This design was run with modified .lib files in place of the original ASAP7 PDK's. Gate delays, capacitances and power were changed (see the excerpt below), so these are not the results of the original ASAP7. The PDK's .lef, .gds and wire RC files are unchanged.

$ cat src/rtl/dbus_xbar.sv
// Data-bus crossbar between the MiniMIPS32 data port and NSLV handshaked slaves.
// Optional access timeout is built when DBUS_TIMEOUT_EN is defined.
module dbus_xbar #(
  parameter int ADDR_W  = 32,
  parameter int DATA_W  = 32,
  parameter int BE_W    = DATA_W / 8,
  parameter int NSLV    = 4,
  parameter int SEL_W   = 2,
  parameter int SEL_LSB = 28,
  parameter int TIMEOUT = 15
) (
  input  logic                   cpu_clk_50M,
  input  logic                   cpu_rst,
  input  logic [ADDR_W-1:0]      daddr,
  input  logic                   dce,
  input  logic [BE_W-1:0]        we,
  input  logic [DATA_W-1:0]      din,
  output logic [DATA_W-1:0]      dm,
  output logic                   stall,
  output logic                   bus_err,
  output logic [NSLV-1:0]        s_ce,
  output logic [ADDR_W-1:0]      s_addr,
  output logic [BE_W-1:0]        s_we,
  output logic [DATA_W-1:0]      s_din,
  input  logic [NSLV*DATA_W-1:0] s_rdata,
  input  logic [NSLV-1:0]        s_ready
);

  typedef enum logic [1:0] {
    IDLE,
    BUSY,
    ERR
  } state_t;

  state_t state, state_nxt;

  logic [SEL_W-1:0]  req_idx;
  logic [SEL_W-1:0]  cur_idx;
  logic [NSLV-1:0]   req_onehot;
  logic              req_mapped;
  logic              sel_ready;
  logic [DATA_W-1:0] sel_rdata;
  logic              is_read;
  logic              timeout_hit;

  assign req_idx = daddr[SEL_LSB +: SEL_W];
  // The latched address carries the slave index for the whole access.
  assign cur_idx = s_addr[SEL_LSB +: SEL_W];
  assign is_read = (s_we == '0);
  assign stall   = (state != IDLE);

  // NOTE: every always_comb output gets a default first so no path can infer a latch.
  always_comb begin
    req_onehot = '0;
    sel_ready  = 1'b0;
    sel_rdata  = '0;
    for (int k = 0; k < NSLV; k++) begin
      if (req_idx == SEL_W'(k)) begin
        req_onehot[k] = 1'b1;
      end
      if (cur_idx == SEL_W'(k)) begin
        sel_ready = s_ready[k] & s_ce[k];
        sel_rdata = s_rdata[k*DATA_W +: DATA_W];
      end
    end
  end

  // An index at or beyond NSLV matches no slave, so the one-hot vector is empty.
  assign req_mapped = |req_onehot;

`ifdef DBUS_TIMEOUT_EN
  localparam logic [DATA_W-1:0] TMO_PATTERN = DATA_W'(32'hDEAD_BEEF);

  logic [7:0] tmo_cnt;

  always_ff @(posedge cpu_clk_50M) begin
    if (cpu_rst) begin
      tmo_cnt <= '0;
    end else if (state != BUSY) begin
      tmo_cnt <= '0;
    end else if (!sel_ready) begin
      tmo_cnt <= tmo_cnt + 8'd1;
    end
  end

  // Counter holds the number of completed idle BUSY cycles, so the abort lands
  // on the edge that ends the TIMEOUT-th BUSY cycle.
  assign timeout_hit = (state == BUSY) && (tmo_cnt == 8'(TIMEOUT - 1));
`else
  assign timeout_hit = 1'b0;
`endif

  // NOTE: sequential state uses non-blocking assignments so every register
  // samples pre-edge values regardless of process ordering.
  always_ff @(posedge cpu_clk_50M) begin
    if (cpu_rst) begin
      state <= IDLE;
    end else begin
      state <= state_nxt;
    end
  end

  always_comb begin
    state_nxt = state;
    unique case (state)
      IDLE: begin
        if (dce) begin
          state_nxt = req_mapped ? BUSY : ERR;
        end
      end
      BUSY: begin
        if (sel_ready || timeout_hit) begin
          state_nxt = IDLE;
        end
      end
      ERR:     state_nxt = IDLE;
      default: state_nxt = IDLE;
    endcase
  end

  always_ff @(posedge cpu_clk_50M) begin
    if (cpu_rst) begin
      s_ce    <= '0;
      s_addr  <= '0;
      s_we    <= '0;
      s_din   <= '0;
      dm      <= '0;
      bus_err <= 1'b0;
    end else begin
      bus_err <= 1'b0;
      unique case (state)
        IDLE: begin
          if (dce) begin
            s_addr <= daddr;
            s_we   <= we;
            s_din  <= din;
            s_ce   <= req_onehot;
          end
        end
        BUSY: begin
          // Ready wins over a simultaneous timeout.
          if (sel_ready) begin
            s_ce <= '0;
            if (is_read) begin
              dm <= sel_rdata;
            end
          end
`ifdef DBUS_TIMEOUT_EN
          else if (timeout_hit) begin
            s_ce    <= '0;
            bus_err <= 1'b1;
            if (is_read) begin
              dm <= TMO_PATTERN;
            end
          end
`endif
        end
        ERR: begin
          bus_err <= 1'b1;
          if (is_read) begin
            dm <= '0;
          end
        end
        default: ;
      endcase
    end
  end

endmodule

$ cat config.mk
export PLATFORM = asap7
export DESIGN_NAME = dbus_xbar
export DESIGN_NICKNAME = d
export VERILOG_FILES = /design/src/rtl/dbus_xbar.sv
export SDC_FILE = /design/constraint.sdc
export NUM_CORES = 1
export LEC_CHECK = 0
export BUFFER_PORTS_ARGS = -buffer_cell BUFx2_ASAP7_75t_R
export CORE_MARGIN = 1
export CORE_UTILIZATION = 32
export CORNER = TC
export DETAILED_ROUTE_END_ITERATION = 8
export SLEW_MARGIN = 25
export SYNTH_ARGS = -nofsm -noshare
export SYNTH_HDL_FRONTEND = slang
export SYNTH_SLANG_ARGS = --single-unit
export TC_NLDM_LIB_FILES = /design/modified/asap7sc7p5t_AO_RVT_TT_nldm_211120.lib /design/modified/asap7sc7p5t_INVBUF_RVT_TT_nldm_220122.lib /design/modified/asap7sc7p5t_OA_RVT_TT_nldm_211120.lib /design/modified/asap7sc7p5t_SIMPLE_RVT_TT_nldm_211120.lib /design/modified/asap7sc7p5t_SEQ_RVT_TT_nldm_220123.lib
$ cat constraint.sdc
# times in ps, capacitances in fF
create_clock -name cpu_clk_50M -period 290 [get_ports cpu_clk_50M]
set_input_delay 58 -clock cpu_clk_50M [delete_from_list [all_inputs] [get_ports cpu_clk_50M]]
set_output_delay 58 -clock cpu_clk_50M [all_outputs]
set_load 5 [all_outputs]
$ cat asap7_excerpts/config.mk
# Some lines of asap7/config.mk
# A value set with ?= is a default, which the design's own settings replace.
export DONT_USE_CELLS          = *x1p*_ASAP7* *xp*_ASAP7*
export DONT_USE_CELLS          += SDF* ICG*
export MIN_ROUTING_LAYER       ?= M2
export MIN_CLK_ROUTING_LAYER   ?= M4
export MAX_ROUTING_LAYER       ?= M7
$ cat asap7_excerpts/tech.lef
# Some lines of asap7/lef/asap7_tech_1x_201209.lef
LAYER M1
  TYPE ROUTING ;
  DIRECTION VERTICAL ;
  PITCH 0.036 ;
  WIDTH 0.018 ;
END M1
LAYER M2
  TYPE ROUTING ;
  DIRECTION HORIZONTAL ;
  WIDTH 0.018 ;
  PITCH 0.045 0.036 ;
END M2
LAYER M3
  TYPE ROUTING ;
  DIRECTION VERTICAL ;
  PITCH 0.036 ;
  WIDTH 0.018 ;
END M3
LAYER M4
  TYPE ROUTING ;
  DIRECTION HORIZONTAL ;
  PITCH 0.048 ;
  WIDTH 0.024 ;
END M4
LAYER M5
  TYPE ROUTING ;
  DIRECTION VERTICAL ;
  PITCH 0.048 ;
  WIDTH 0.024 ;
END M5
LAYER M6
  TYPE ROUTING ;
  DIRECTION HORIZONTAL ;
  PITCH 0.064 ;
  WIDTH 0.032 ;
END M6
LAYER M7
  TYPE ROUTING ;
  DIRECTION VERTICAL ;
  PITCH 0.064 ;
  WIDTH 0.032 ;
  TYPE ROUTING ;
  DIRECTION VERTICAL ;
END M7
# Some lines of asap7/lef/asap7sc7p5t_28_R_1x_220121a.lef
SITE asap7sc7p5t
  CLASS CORE ;
  SIZE 0.054 BY 0.270 ;
END asap7sc7p5t
$ cat asap7_excerpts/setRC.tcl
# Some lines of asap7/setRC.tcl
# kohm/um and fF/um, for estimates until the routed wires are extracted.
set_layer_rc -layer M2 -resistance 4.62311E-02 -capacitance 1.84542E-01
set_layer_rc -layer M3 -resistance 3.63251E-02 -capacitance 1.53955E-01
set_layer_rc -layer M4 -resistance 2.03083E-02 -capacitance 1.89434E-01
set_layer_rc -layer M5 -resistance 1.93005E-02 -capacitance 1.71593E-01
set_layer_rc -layer M6 -resistance 1.18619E-02 -capacitance 1.76146E-01
set_layer_rc -layer M7 -resistance 1.25311E-02 -capacitance 1.47030E-01
set_wire_rc -signal -resistance 3.23151E-02 -capacitance 1.73323E-01
set_wire_rc -clock -resistance 5.13971E-02 -capacitance 1.44549E-01
$ cat asap7_excerpts/modified/cells.lib
/* modified .lib: these are not the original PDK's values */
/* Excerpt of the modified library that the flow read. It holds, for a selection of cell families,
   the type with the most instances after synthesis. It also covers part of the worst setup path
   after layout. Some of that path's arcs have their delay table, with only the index points near
   the path's slews and loads. Further tables are examples, with their first few index points only.
   All files have the units and conditions of the first. Everything else is left out. */
/* /design/modified/asap7sc7p5t_AO_RVT_TT_nldm_211120.lib (modified) */
library (asap7sc7p5t_AO_RVT_TT_nldm_211120) {
  delay_model : table_lookup;
  capacitive_load_unit (1,ff);
  leakage_power_unit : "1pW";
  time_unit : "1ps";
  voltage_unit : "1V";
  nom_voltage : 0.7;
  lu_table_template (delay_template_7x7_x1) {
    variable_1 : input_net_transition;
    variable_2 : total_output_net_capacitance;
  }
  cell (AO21x1_ASAP7_75t_R) {
    area : 0.08748;
    leakage_power () {
      value : 228.106;
    }
    pin (Y) {
      direction : output;
      function : "(A1 * A2) + (B)";
      timing () {
        related_pin : "A1";
        timing_sense : positive_unate;
        timing_type : combinational;
        cell_rise (delay_template_7x7_x1) {
          index_1 ("5, 10");
          index_2 ("0.72, 1.44, 2.88");
          values ( \
            "15.9871, 19.1249, 24.8267", \
            "17.0494, 20.1857, 25.8823" \
          );
        }
      }
    }
    pin (A1) {
      direction : input;
      capacitance : 0.411459;
    }
    pin (A2) {
      direction : input;
      capacitance : 0.421815;
    }
    pin (B) {
      direction : input;
      capacitance : 0.422345;
    }
  }
}
/* /design/modified/asap7sc7p5t_INVBUF_RVT_TT_nldm_220122.lib (modified) */
library (asap7sc7p5t_INVBUF_RVT_TT_nldm_211120) {
  lu_table_template (delay_template_7x7_x1) {
    variable_1 : input_net_transition;
    variable_2 : total_output_net_capacitance;
  }
  cell (BUFx2_ASAP7_75t_R) {
    area : 0.0729;
    leakage_power () {
      value : 189.632;
    }
    pin (Y) {
      direction : output;
      function : "A";
      timing () {
        related_pin : "A";
        timing_sense : positive_unate;
        timing_type : combinational;
        cell_rise (delay_template_7x7_x1) {
          index_1 ("40, 80, 160");
          index_2 ("2.88, 5.76");
          values ( \
            "27.0048, 32.2969", \
            "33.4846, 38.815", \
            "42.1687, 47.5865" \
          );
        }
      }
    }
    pin (A) {
      direction : input;
      capacitance : 0.438109;
    }
  }
  cell (BUFx6f_ASAP7_75t_R) {
    area : 0.1458;
    pin (Y) {
      direction : output;
      function : "A";
      timing () {
        related_pin : "A";
        timing_sense : positive_unate;
        timing_type : combinational;
        cell_rise (delay_template_7x7_x1) {
          index_1 ("5, 10, 20");
          index_2 ("23.04, 46.08");
          values ( \
            "25.4999, 39.0006", \
            "27.0062, 40.5154", \
            "29.852, 43.2875" \
          );
        }
      }
    }
    pin (A) {
      direction : input;
      capacitance : 0.986353;
    }
  }
  cell (INVx1_ASAP7_75t_R) {
    area : 0.04374;
    leakage_power () {
      value : 70.5991;
    }
    pin (Y) {
      direction : output;
      function : "!A";
    }
    pin (A) {
      direction : input;
      capacitance : 0.421551;
    }
  }
  cell (INVx5_ASAP7_75t_R) {
    area : 0.10206;
    pin (Y) {
      direction : output;
      function : "!A";
      timing () {
        related_pin : "A";
        timing_sense : negative_unate;
        timing_type : combinational;
        cell_rise (delay_template_7x7_x1) {
          index_1 ("20, 40, 80");
          index_2 ("2.88, 5.76");
          values ( \
            "8.8366, 11.5874", \
            "11.7833, 15.6523", \
            "15.8324, 21.2437" \
          );
        }
      }
    }
    pin (A) {
      direction : input;
      capacitance : 1.97709;
    }
  }
}
/* /design/modified/asap7sc7p5t_OA_RVT_TT_nldm_211120.lib (modified) */
library (asap7sc7p5t_OA_RVT_TT_nldm_211120) {
  lu_table_template (delay_template_7x7_x1) {
    variable_1 : input_net_transition;
    variable_2 : total_output_net_capacitance;
  }
  power_lut_template (power_template_7x7_x1) {
    variable_1 : input_transition_time;
    variable_2 : total_output_net_capacitance;
  }
  cell (OA211x2_ASAP7_75t_R) {
    area : 0.11664;
    leakage_power () {
      value : 229.747;
    }
    pin (Y) {
      direction : output;
      function : "(A1 * B * C) + (A2 * B * C)";
      timing () {
        related_pin : "A1";
        timing_sense : positive_unate;
        timing_type : combinational;
        cell_rise (delay_template_7x7_x1) {
          index_1 ("5, 10, 20");
          index_2 ("1.44, 2.88, 5.76");
          values ( \
            "27.6122, 32.0065, 39.3433", \
            "29.0911, 33.4909, 40.819", \
            "32.3396, 36.7236, 44.0301" \
          );
        }
      }
      internal_power () {
        related_pin : "C";
        when : "(!A1 * A2 * B)";
        rise_power (power_template_7x7_x1) {
          index_1 ("5, 10");
          index_2 ("1.44, 2.88, 5.76");
          values ( \
            "0.133189, 0.137564, 0.143154", \
            "0.131794, 0.136268, 0.142241" \
          );
        }
      }
    }
    pin (A1) {
      direction : input;
      capacitance : 0.458806;
    }
    pin (A2) {
      direction : input;
      capacitance : 0.485894;
    }
    pin (B) {
      direction : input;
      capacitance : 0.370183;
    }
    pin (C) {
      direction : input;
      capacitance : 0.380187;
    }
  }
}
/* /design/modified/asap7sc7p5t_SIMPLE_RVT_TT_nldm_211120.lib (modified) */
library (asap7sc7p5t_SIMPLE_RVT_TT_nldm_211120) {
  lu_table_template (delay_template_7x7_x1) {
    variable_1 : input_net_transition;
    variable_2 : total_output_net_capacitance;
  }
  power_lut_template (power_template_7x7_x1) {
    variable_1 : input_transition_time;
    variable_2 : total_output_net_capacitance;
  }
  cell (AND4x1_ASAP7_75t_R) {
    area : 0.10206;
    leakage_power () {
      value : 110.553;
    }
    pin (Y) {
      direction : output;
      function : "(A * B * C * D)";
      timing () {
        related_pin : "A";
        timing_sense : positive_unate;
        timing_type : combinational;
        cell_rise (delay_template_7x7_x1) {
          index_1 ("5, 10, 20");
          index_2 ("0.72, 1.44");
          values ( \
            "38.3035, 44.303", \
            "39.9452, 45.996", \
            "43.7458, 49.7389" \
          );
        }
      }
    }
    pin (A) {
      direction : input;
      capacitance : 0.398395;
    }
    pin (B) {
      direction : input;
      capacitance : 0.370189;
    }
    pin (C) {
      direction : input;
      capacitance : 0.368034;
    }
    pin (D) {
      direction : input;
      capacitance : 0.380412;
    }
  }
  cell (NAND2x1_ASAP7_75t_R) {
    area : 0.08748;
    leakage_power () {
      value : 195.244;
    }
    pin (Y) {
      direction : output;
      function : "(!A) + (!B)";
      timing () {
        related_pin : "A";
        timing_sense : negative_unate;
        timing_type : combinational;
        cell_rise (delay_template_7x7_x1) {
          index_1 ("5, 10");
          index_2 ("0.72, 1.44, 2.88");
          values ( \
            "12.5563, 16.143, 23.1386", \
            "14.6319, 18.3363, 25.3086" \
          );
        }
      }
    }
    pin (A) {
      direction : input;
      capacitance : 0.891165;
    }
    pin (B) {
      direction : input;
      capacitance : 0.891298;
    }
  }
  cell (NOR2x1_ASAP7_75t_R) {
    area : 0.08748;
    leakage_power () {
      value : 142.789;
    }
    pin (Y) {
      direction : output;
      function : "(!A * !B)";
      timing () {
        related_pin : "A";
        timing_sense : negative_unate;
        timing_type : combinational;
        cell_rise (delay_template_7x7_x1) {
          index_1 ("5, 10");
          index_2 ("0.72, 1.44, 2.88");
          values ( \
            "9.21118, 11.9957, 17.4812", \
            "10.7035, 13.51, 19.024" \
          );
        }
      }
    }
    pin (A) {
      direction : input;
      capacitance : 0.791074;
    }
    pin (B) {
      direction : input;
      capacitance : 0.803572;
    }
  }
  cell (OR2x2_ASAP7_75t_R) {
    area : 0.08748;
    leakage_power () {
      value : 172.714;
    }
    pin (Y) {
      direction : output;
      function : "(A) + (B)";
      timing () {
        related_pin : "A";
        timing_sense : positive_unate;
        timing_type : combinational;
        cell_rise (delay_template_7x7_x1) {
          index_1 ("5, 10, 20");
          index_2 ("1.44, 2.88, 5.76");
          values ( \
            "23.5495, 27.8436, 35.5252", \
            "25.795, 30.1093, 37.7945", \
            "30.081, 34.3397, 42.0216" \
          );
        }
      }
      internal_power () {
        related_pin : "B";
        rise_power (power_template_7x7_x1) {
          index_1 ("5, 10");
          index_2 ("1.44, 2.88, 5.76");
          values ( \
            "0.104442, 0.109768, 0.114737", \
            "0.102069, 0.107355, 0.112522" \
          );
        }
      }
    }
    pin (A) {
      direction : input;
      capacitance : 0.400306;
    }
    pin (B) {
      direction : input;
      capacitance : 0.411404;
    }
  }
  cell (TIELOx1_ASAP7_75t_R) {
    area : 0.04374;
    leakage_power () {
      value : 3.26151;
    }
    pin (L) {
      direction : output;
      function : "0";
    }
  }
}
/* /design/modified/asap7sc7p5t_SEQ_RVT_TT_nldm_220123.lib (modified) */
library (asap7sc7p5t_SEQ_RVT_TT_nldm_220123) {
  lu_table_template (delay_template_7x7) {
    variable_1 : input_net_transition;
    variable_2 : total_output_net_capacitance;
  }
  power_lut_template (passive_power_template_7x1) {
    variable_1 : input_transition_time;
  }
  cell (DFFHQNx1_ASAP7_75t_R) {
    area : 0.2916;
    leakage_power () {
      value : 321.632;
    }
    pin (QN) {
      direction : output;
      function : "IQN";
    }
    pin (CLK) {
      direction : input;
      capacitance : 0.332315;
      internal_power () {
        when : "(!D * !QN)";
        fall_power (passive_power_template_7x1) {
          index_1 ("5, 10");
          values ( \
            "0.499238, 0.496252" \
          );
        }
      }
    }
    pin (D) {
      direction : input;
      capacitance : 0.391175;
    }
    ff (IQN,IQNN) {
      clocked_on : "CLK";
      next_state : "!D";
    }
  }
  cell (DFFHQNx2_ASAP7_75t_R) {
    area : 0.30618;
    pin (QN) {
      direction : output;
      function : "IQN";
      timing () {
        related_pin : "CLK";
        timing_sense : non_unate;
        timing_type : rising_edge;
        cell_fall (delay_template_7x7) {
          index_1 ("20, 40, 80");
          index_2 ("11.52, 23.04");
          values ( \
            "74.7632, 92.8396", \
            "79.4089, 97.4767", \
            "85.822, 103.935" \
          );
        }
      }
    }
    pin (CLK) {
      direction : input;
      capacitance : 0.332401;
    }
    pin (D) {
      direction : input;
      capacitance : 0.39132;
    }
    ff (IQN,IQNN) {
      clocked_on : "CLK";
      next_state : "!D";
    }
  }
}
(results with the modified .lib)
Cells and area after synthesis, for the excerpt's cell types
Instances and area
  INVx1: number 139, area 6.080 sq um
  OR2x2: number 130, area 11.372 sq um
  BUFx2: number 125, area 9.112 sq um
  DFFHQNx1: number 106, area 30.910 sq um
  OA211x2: number 100, area 11.664 sq um
  AO21x1: number 37, area 3.237 sq um
  NAND2x1: number 35, area 3.062 sq um
  NOR2x1: number 7, area 0.612 sq um
  AND4x1: number 5, area 0.510 sq um
  BUFx6f: number 4, area 0.583 sq um
  INVx5: number 1, area 0.102 sq um
  TIELOx1: number 1, area 0.044 sq um
  types not in the excerpt (11): number 109, area 12.203 sq um
  all cells: number 799, area 89.492 sq um

Worst setup path after layout, arc by arc
Extracted parasitics: loads include the wires, and delays are computed at the effective capacitance, not at the whole load.
Launch
  path type: register -> output
  clock arrival at the launching flip-flop: 54.3 ps
Arc by arc
  DFFHQNx2: timing arc CLK -> QN, edges rise -> fall, wire delay to the input 0.0 ps, input transition 23.9 ps, output load 13.18 fF, arc delay 77.0 ps, arrival at the output 131.3 ps
  INVx5: timing arc A -> Y, edges fall -> rise, wire delay to the input 3.3 ps, input transition 57.2 ps, output load 1.54 fF, arc delay 11.4 ps, arrival at the output 146.0 ps
  BUFx6f: timing arc A -> Y, edges rise -> rise, wire delay to the input 0.1 ps, input transition 12.8 ps, output load 41.96 fF, arc delay 33.5 ps, arrival at the output 179.6 ps
  BUFx2: timing arc A -> Y, edges rise -> rise, wire delay to the input 5.8 ps, input transition 66.3 ps, output load 5.15 fF, arc delay 35.2 ps, arrival at the output 220.6 ps
End of the path
  arrival time: 221.1 ps
  data required time: 232.0 ps
  slack: 10.9 ps

(results with the modified .lib)
==> results.toml <==
[yosys]
synthesis.area_sq_um = 89.5
yosys.area_share.simple_pct = 21.5
synth_area_per_cell_sq_um = 0.112
synth_xor_area_share_pct = 0
synth-compound-area-share_pct = 25.7
synthCells = 799
synthDistinctLibCells = 23
ys_seq_elements = 106
synthAdderAreaFrac_pct = 0
synth_comb_area_leader = "compound AO/OA/AOI/OAI gates"
ys_warn_count = 1
yosysSeqAreaShare_pct = 34.5
synth_fp_nets = 1002

[timing]
drv_slew = 0
period_share_pct = 96.2
rsz0062_at_grt = "false"
skew_ps = 5.06
final_hold_viol_count = 0
worst_pin_slew_ps = 132
finalSetupTns_ps = 0
fmax_ghz = 3.58
max_slew_margin_pct = 58.7
finalSetupViolations = 0
post-route-min-period_ps = 279

[clock_network]
cts_hold_buffers = 0
cts_root_buffer = "BUFx4"
cts_tree = "built"
post_cts.repair.setup_buffers = 0
cts_buffers = 9
postCtsResizedCells = 0
cts_max_level = 3
clock_latency_ps = 57
clkSinkCount = 106
clockBufferDepth = 2
clkTransAtPathRegs_ps = 24

[worst_setup_path]
critPathArrivalTime_ps = 221
path_cells = "INVx5, BUFx6f, BUFx2"
rrSetupSlack_ps = 21
crit_path_end_kind = "output port"
crit_path_start_kind = "flop"
cpMaxStageDelayCell = "DFFHQNx2"
cp_max_fo = 34
cp.required_ps = 232
r2r_end = "dm[20]"
critPathLaunch = "s_addr[29]"
r2r-start = "s_addr[29]"
worst_r2r_path_depth = 7
criticalPathCategory = "flop to output port"
critical-path-max-stage-delay_ps = 77

[routing]
drt-total-wl_mm = 2.36
ant_nets = 0
drtIter0Drc = 128
routedWlPerCell_um = 2.08
vias = 7215
dr.pass1.iters = 4
drc_errors = 0
vias_per_cell = 6.36

[flow_run]
drv_cap = 0

[grt]
grt_max_degree = 70
overflow = 0
grt_use_total_pct = 7.91
grt_first_pass_wirelength_mm = 3.50
grt_pass1_vias = 6819

[cells_and_area]
drive_above_1_share_pct = 57.6
area_growth_pct = 23.0
fin_nets = 1210
fillers = 1470
final_util_pct = 40.0
mostFrequentLayoutCell = "BUFx2"
final_cell_area_sq_um = 110
most-common-layout-cells = "BUFx2 (308), INVx1 (140), OR2x2 (130)"
antennaDiodeCount = 0

[hold_path]
min_from = "daddr[25]"
worstHoldEndpoint = "s_addr[25]"
hold-path-cell-count = 2
hp-class = "input pin to flop"

[placed_design]
io_buffers = 308
hpwl_mm = 1.80
dpl_cell_area_sq_um = 108
gp_congestion = 0.551

[power_and_ir_drop]
ir_worst_vdd_mv = 2.35
power_density_nw_per_um2 = 8280
finalPower_mw = 0.911
p_leak_nw = 143

[floorplan]
io_pins = 309
std_cell_rows = 61
die_w_um = 18.7
fp.dieH_um = 18.7
dieArea_sq_um = 351
start_util_pct = 32.6
core_area_sq_um = 275

[outcome]
status = "complete, no violations"
[metrics by stage]
step	setup slack (ps)	hold slack (ps)	cells
6_report	10.9	34.3	1134
5_1_grt	1.42	29.3	1134
4_1_cts	4.61	31.6	1134
3_5_place_dp	24.1	59.3	1118
3_3_place_gp	27.0	59.5	1118
2_1_floorplan	42.5	63.0	799
[registers in the layout, indices dropped and copies added, names as in the netlist]
name / cells
dm: 32
bus_err: 1
state: 1
s_ce: 4
s_din: 32
s_we: 4
s_addr: 32
[per-layer routing]
metal | wire (um) | part of all wire (%) | GRT usage [%]
M2 | 888 | 38 | 17.7
M3 | 951 | 40 | 13.7
M4 | 387 | 16 | 4.98
M5 | 133 | 5.6 | 2.95
M6 | 0 | 0 | 0
M7 | 0 | 0 | 0
[critical path, delay by kind of cell (launching register included)]
family                 cells  cell delay, ps
buffers and inverters      3              80
DFF                        1              77
[how the worst max path moves through the flow]
stage / endpoint / cells after the start
6_report: s_addr[29] / 3
3_3_place_gp: dm[28] / 6
3_5_place_dp: dm[5] / 6
4_1_cts: s_addr[29] / 3
5_1_grt: s_addr[29] / 3
2_1_floorplan: dm[17] / 6
[synth_stat cells]
cell | instances | share of area (%)
INVx2 | 1 | 0.065
AO31x2 | 1 | 0.26
NOR2x1 | 7 | 0.68
OA211x2 | 100 | 13
BUFx6f | 4 | 0.65
OAI21x1 | 64 | 8.3
INVx1 | 139 | 6.8
INVx5 | 1 | 0.11
OR2x2 | 130 | 13
OA21x2 | 1 | 0.11
DFFHQNx1 | 106 | 35
BUFx3 | 4 | 0.39
BUFx2 | 125 | 10
AOI211x1 | 1 | 0.20
OR5x1 | 1 | 0.13
OR4x1 | 32 | 3.6
TIELOx1 | 1 | 0.049
AND4x1 | 5 | 0.57
AO32x1 | 1 | 0.13
AO21x1 | 37 | 3.6
NOR2x2 | 1 | 0.16
NAND2x1 | 35 | 3.4
AND2x2 | 2 | 0.20
[where the power goes]
group	leakage [nW]	internal, mW	switching [mW]
Clock	2.80	0.0591	0.130
Sequential	33.4	0.412	0.0105
Combinational	107	0.124	0.174
[area by class of cell]
| cell class | instances | area, sq um | area share, % |
|---|---|---|---|
| clock buffers | 9 | 0.919 | 0.835 |
| clock inverters | 7 | 1.14 | 1.03 |
| inverters | 141 | 6.24 | 5.67 |
| multi-input cells | 418 | 42.3 | 38.4 |
| flip-flops and latches | 106 | 30.9 | 28.1 |
| well taps | 122 | 3.56 | 3.23 |
| tie cells | 1 | 0.0437 | 0.0398 |
| repair buffers | 330 | 25.0 | 22.7 |
[logic make-up after synthesis]
| logic type | Yosys count |
|---|---|
| buffers and inverters | 274 |
| AOI/OAI and AO/OA | 205 |
| other | 1 |
| DFF | 106 |
| and+or+nand+nor | 213 |
No activity file was read; power rests on OpenSTA's default activity.
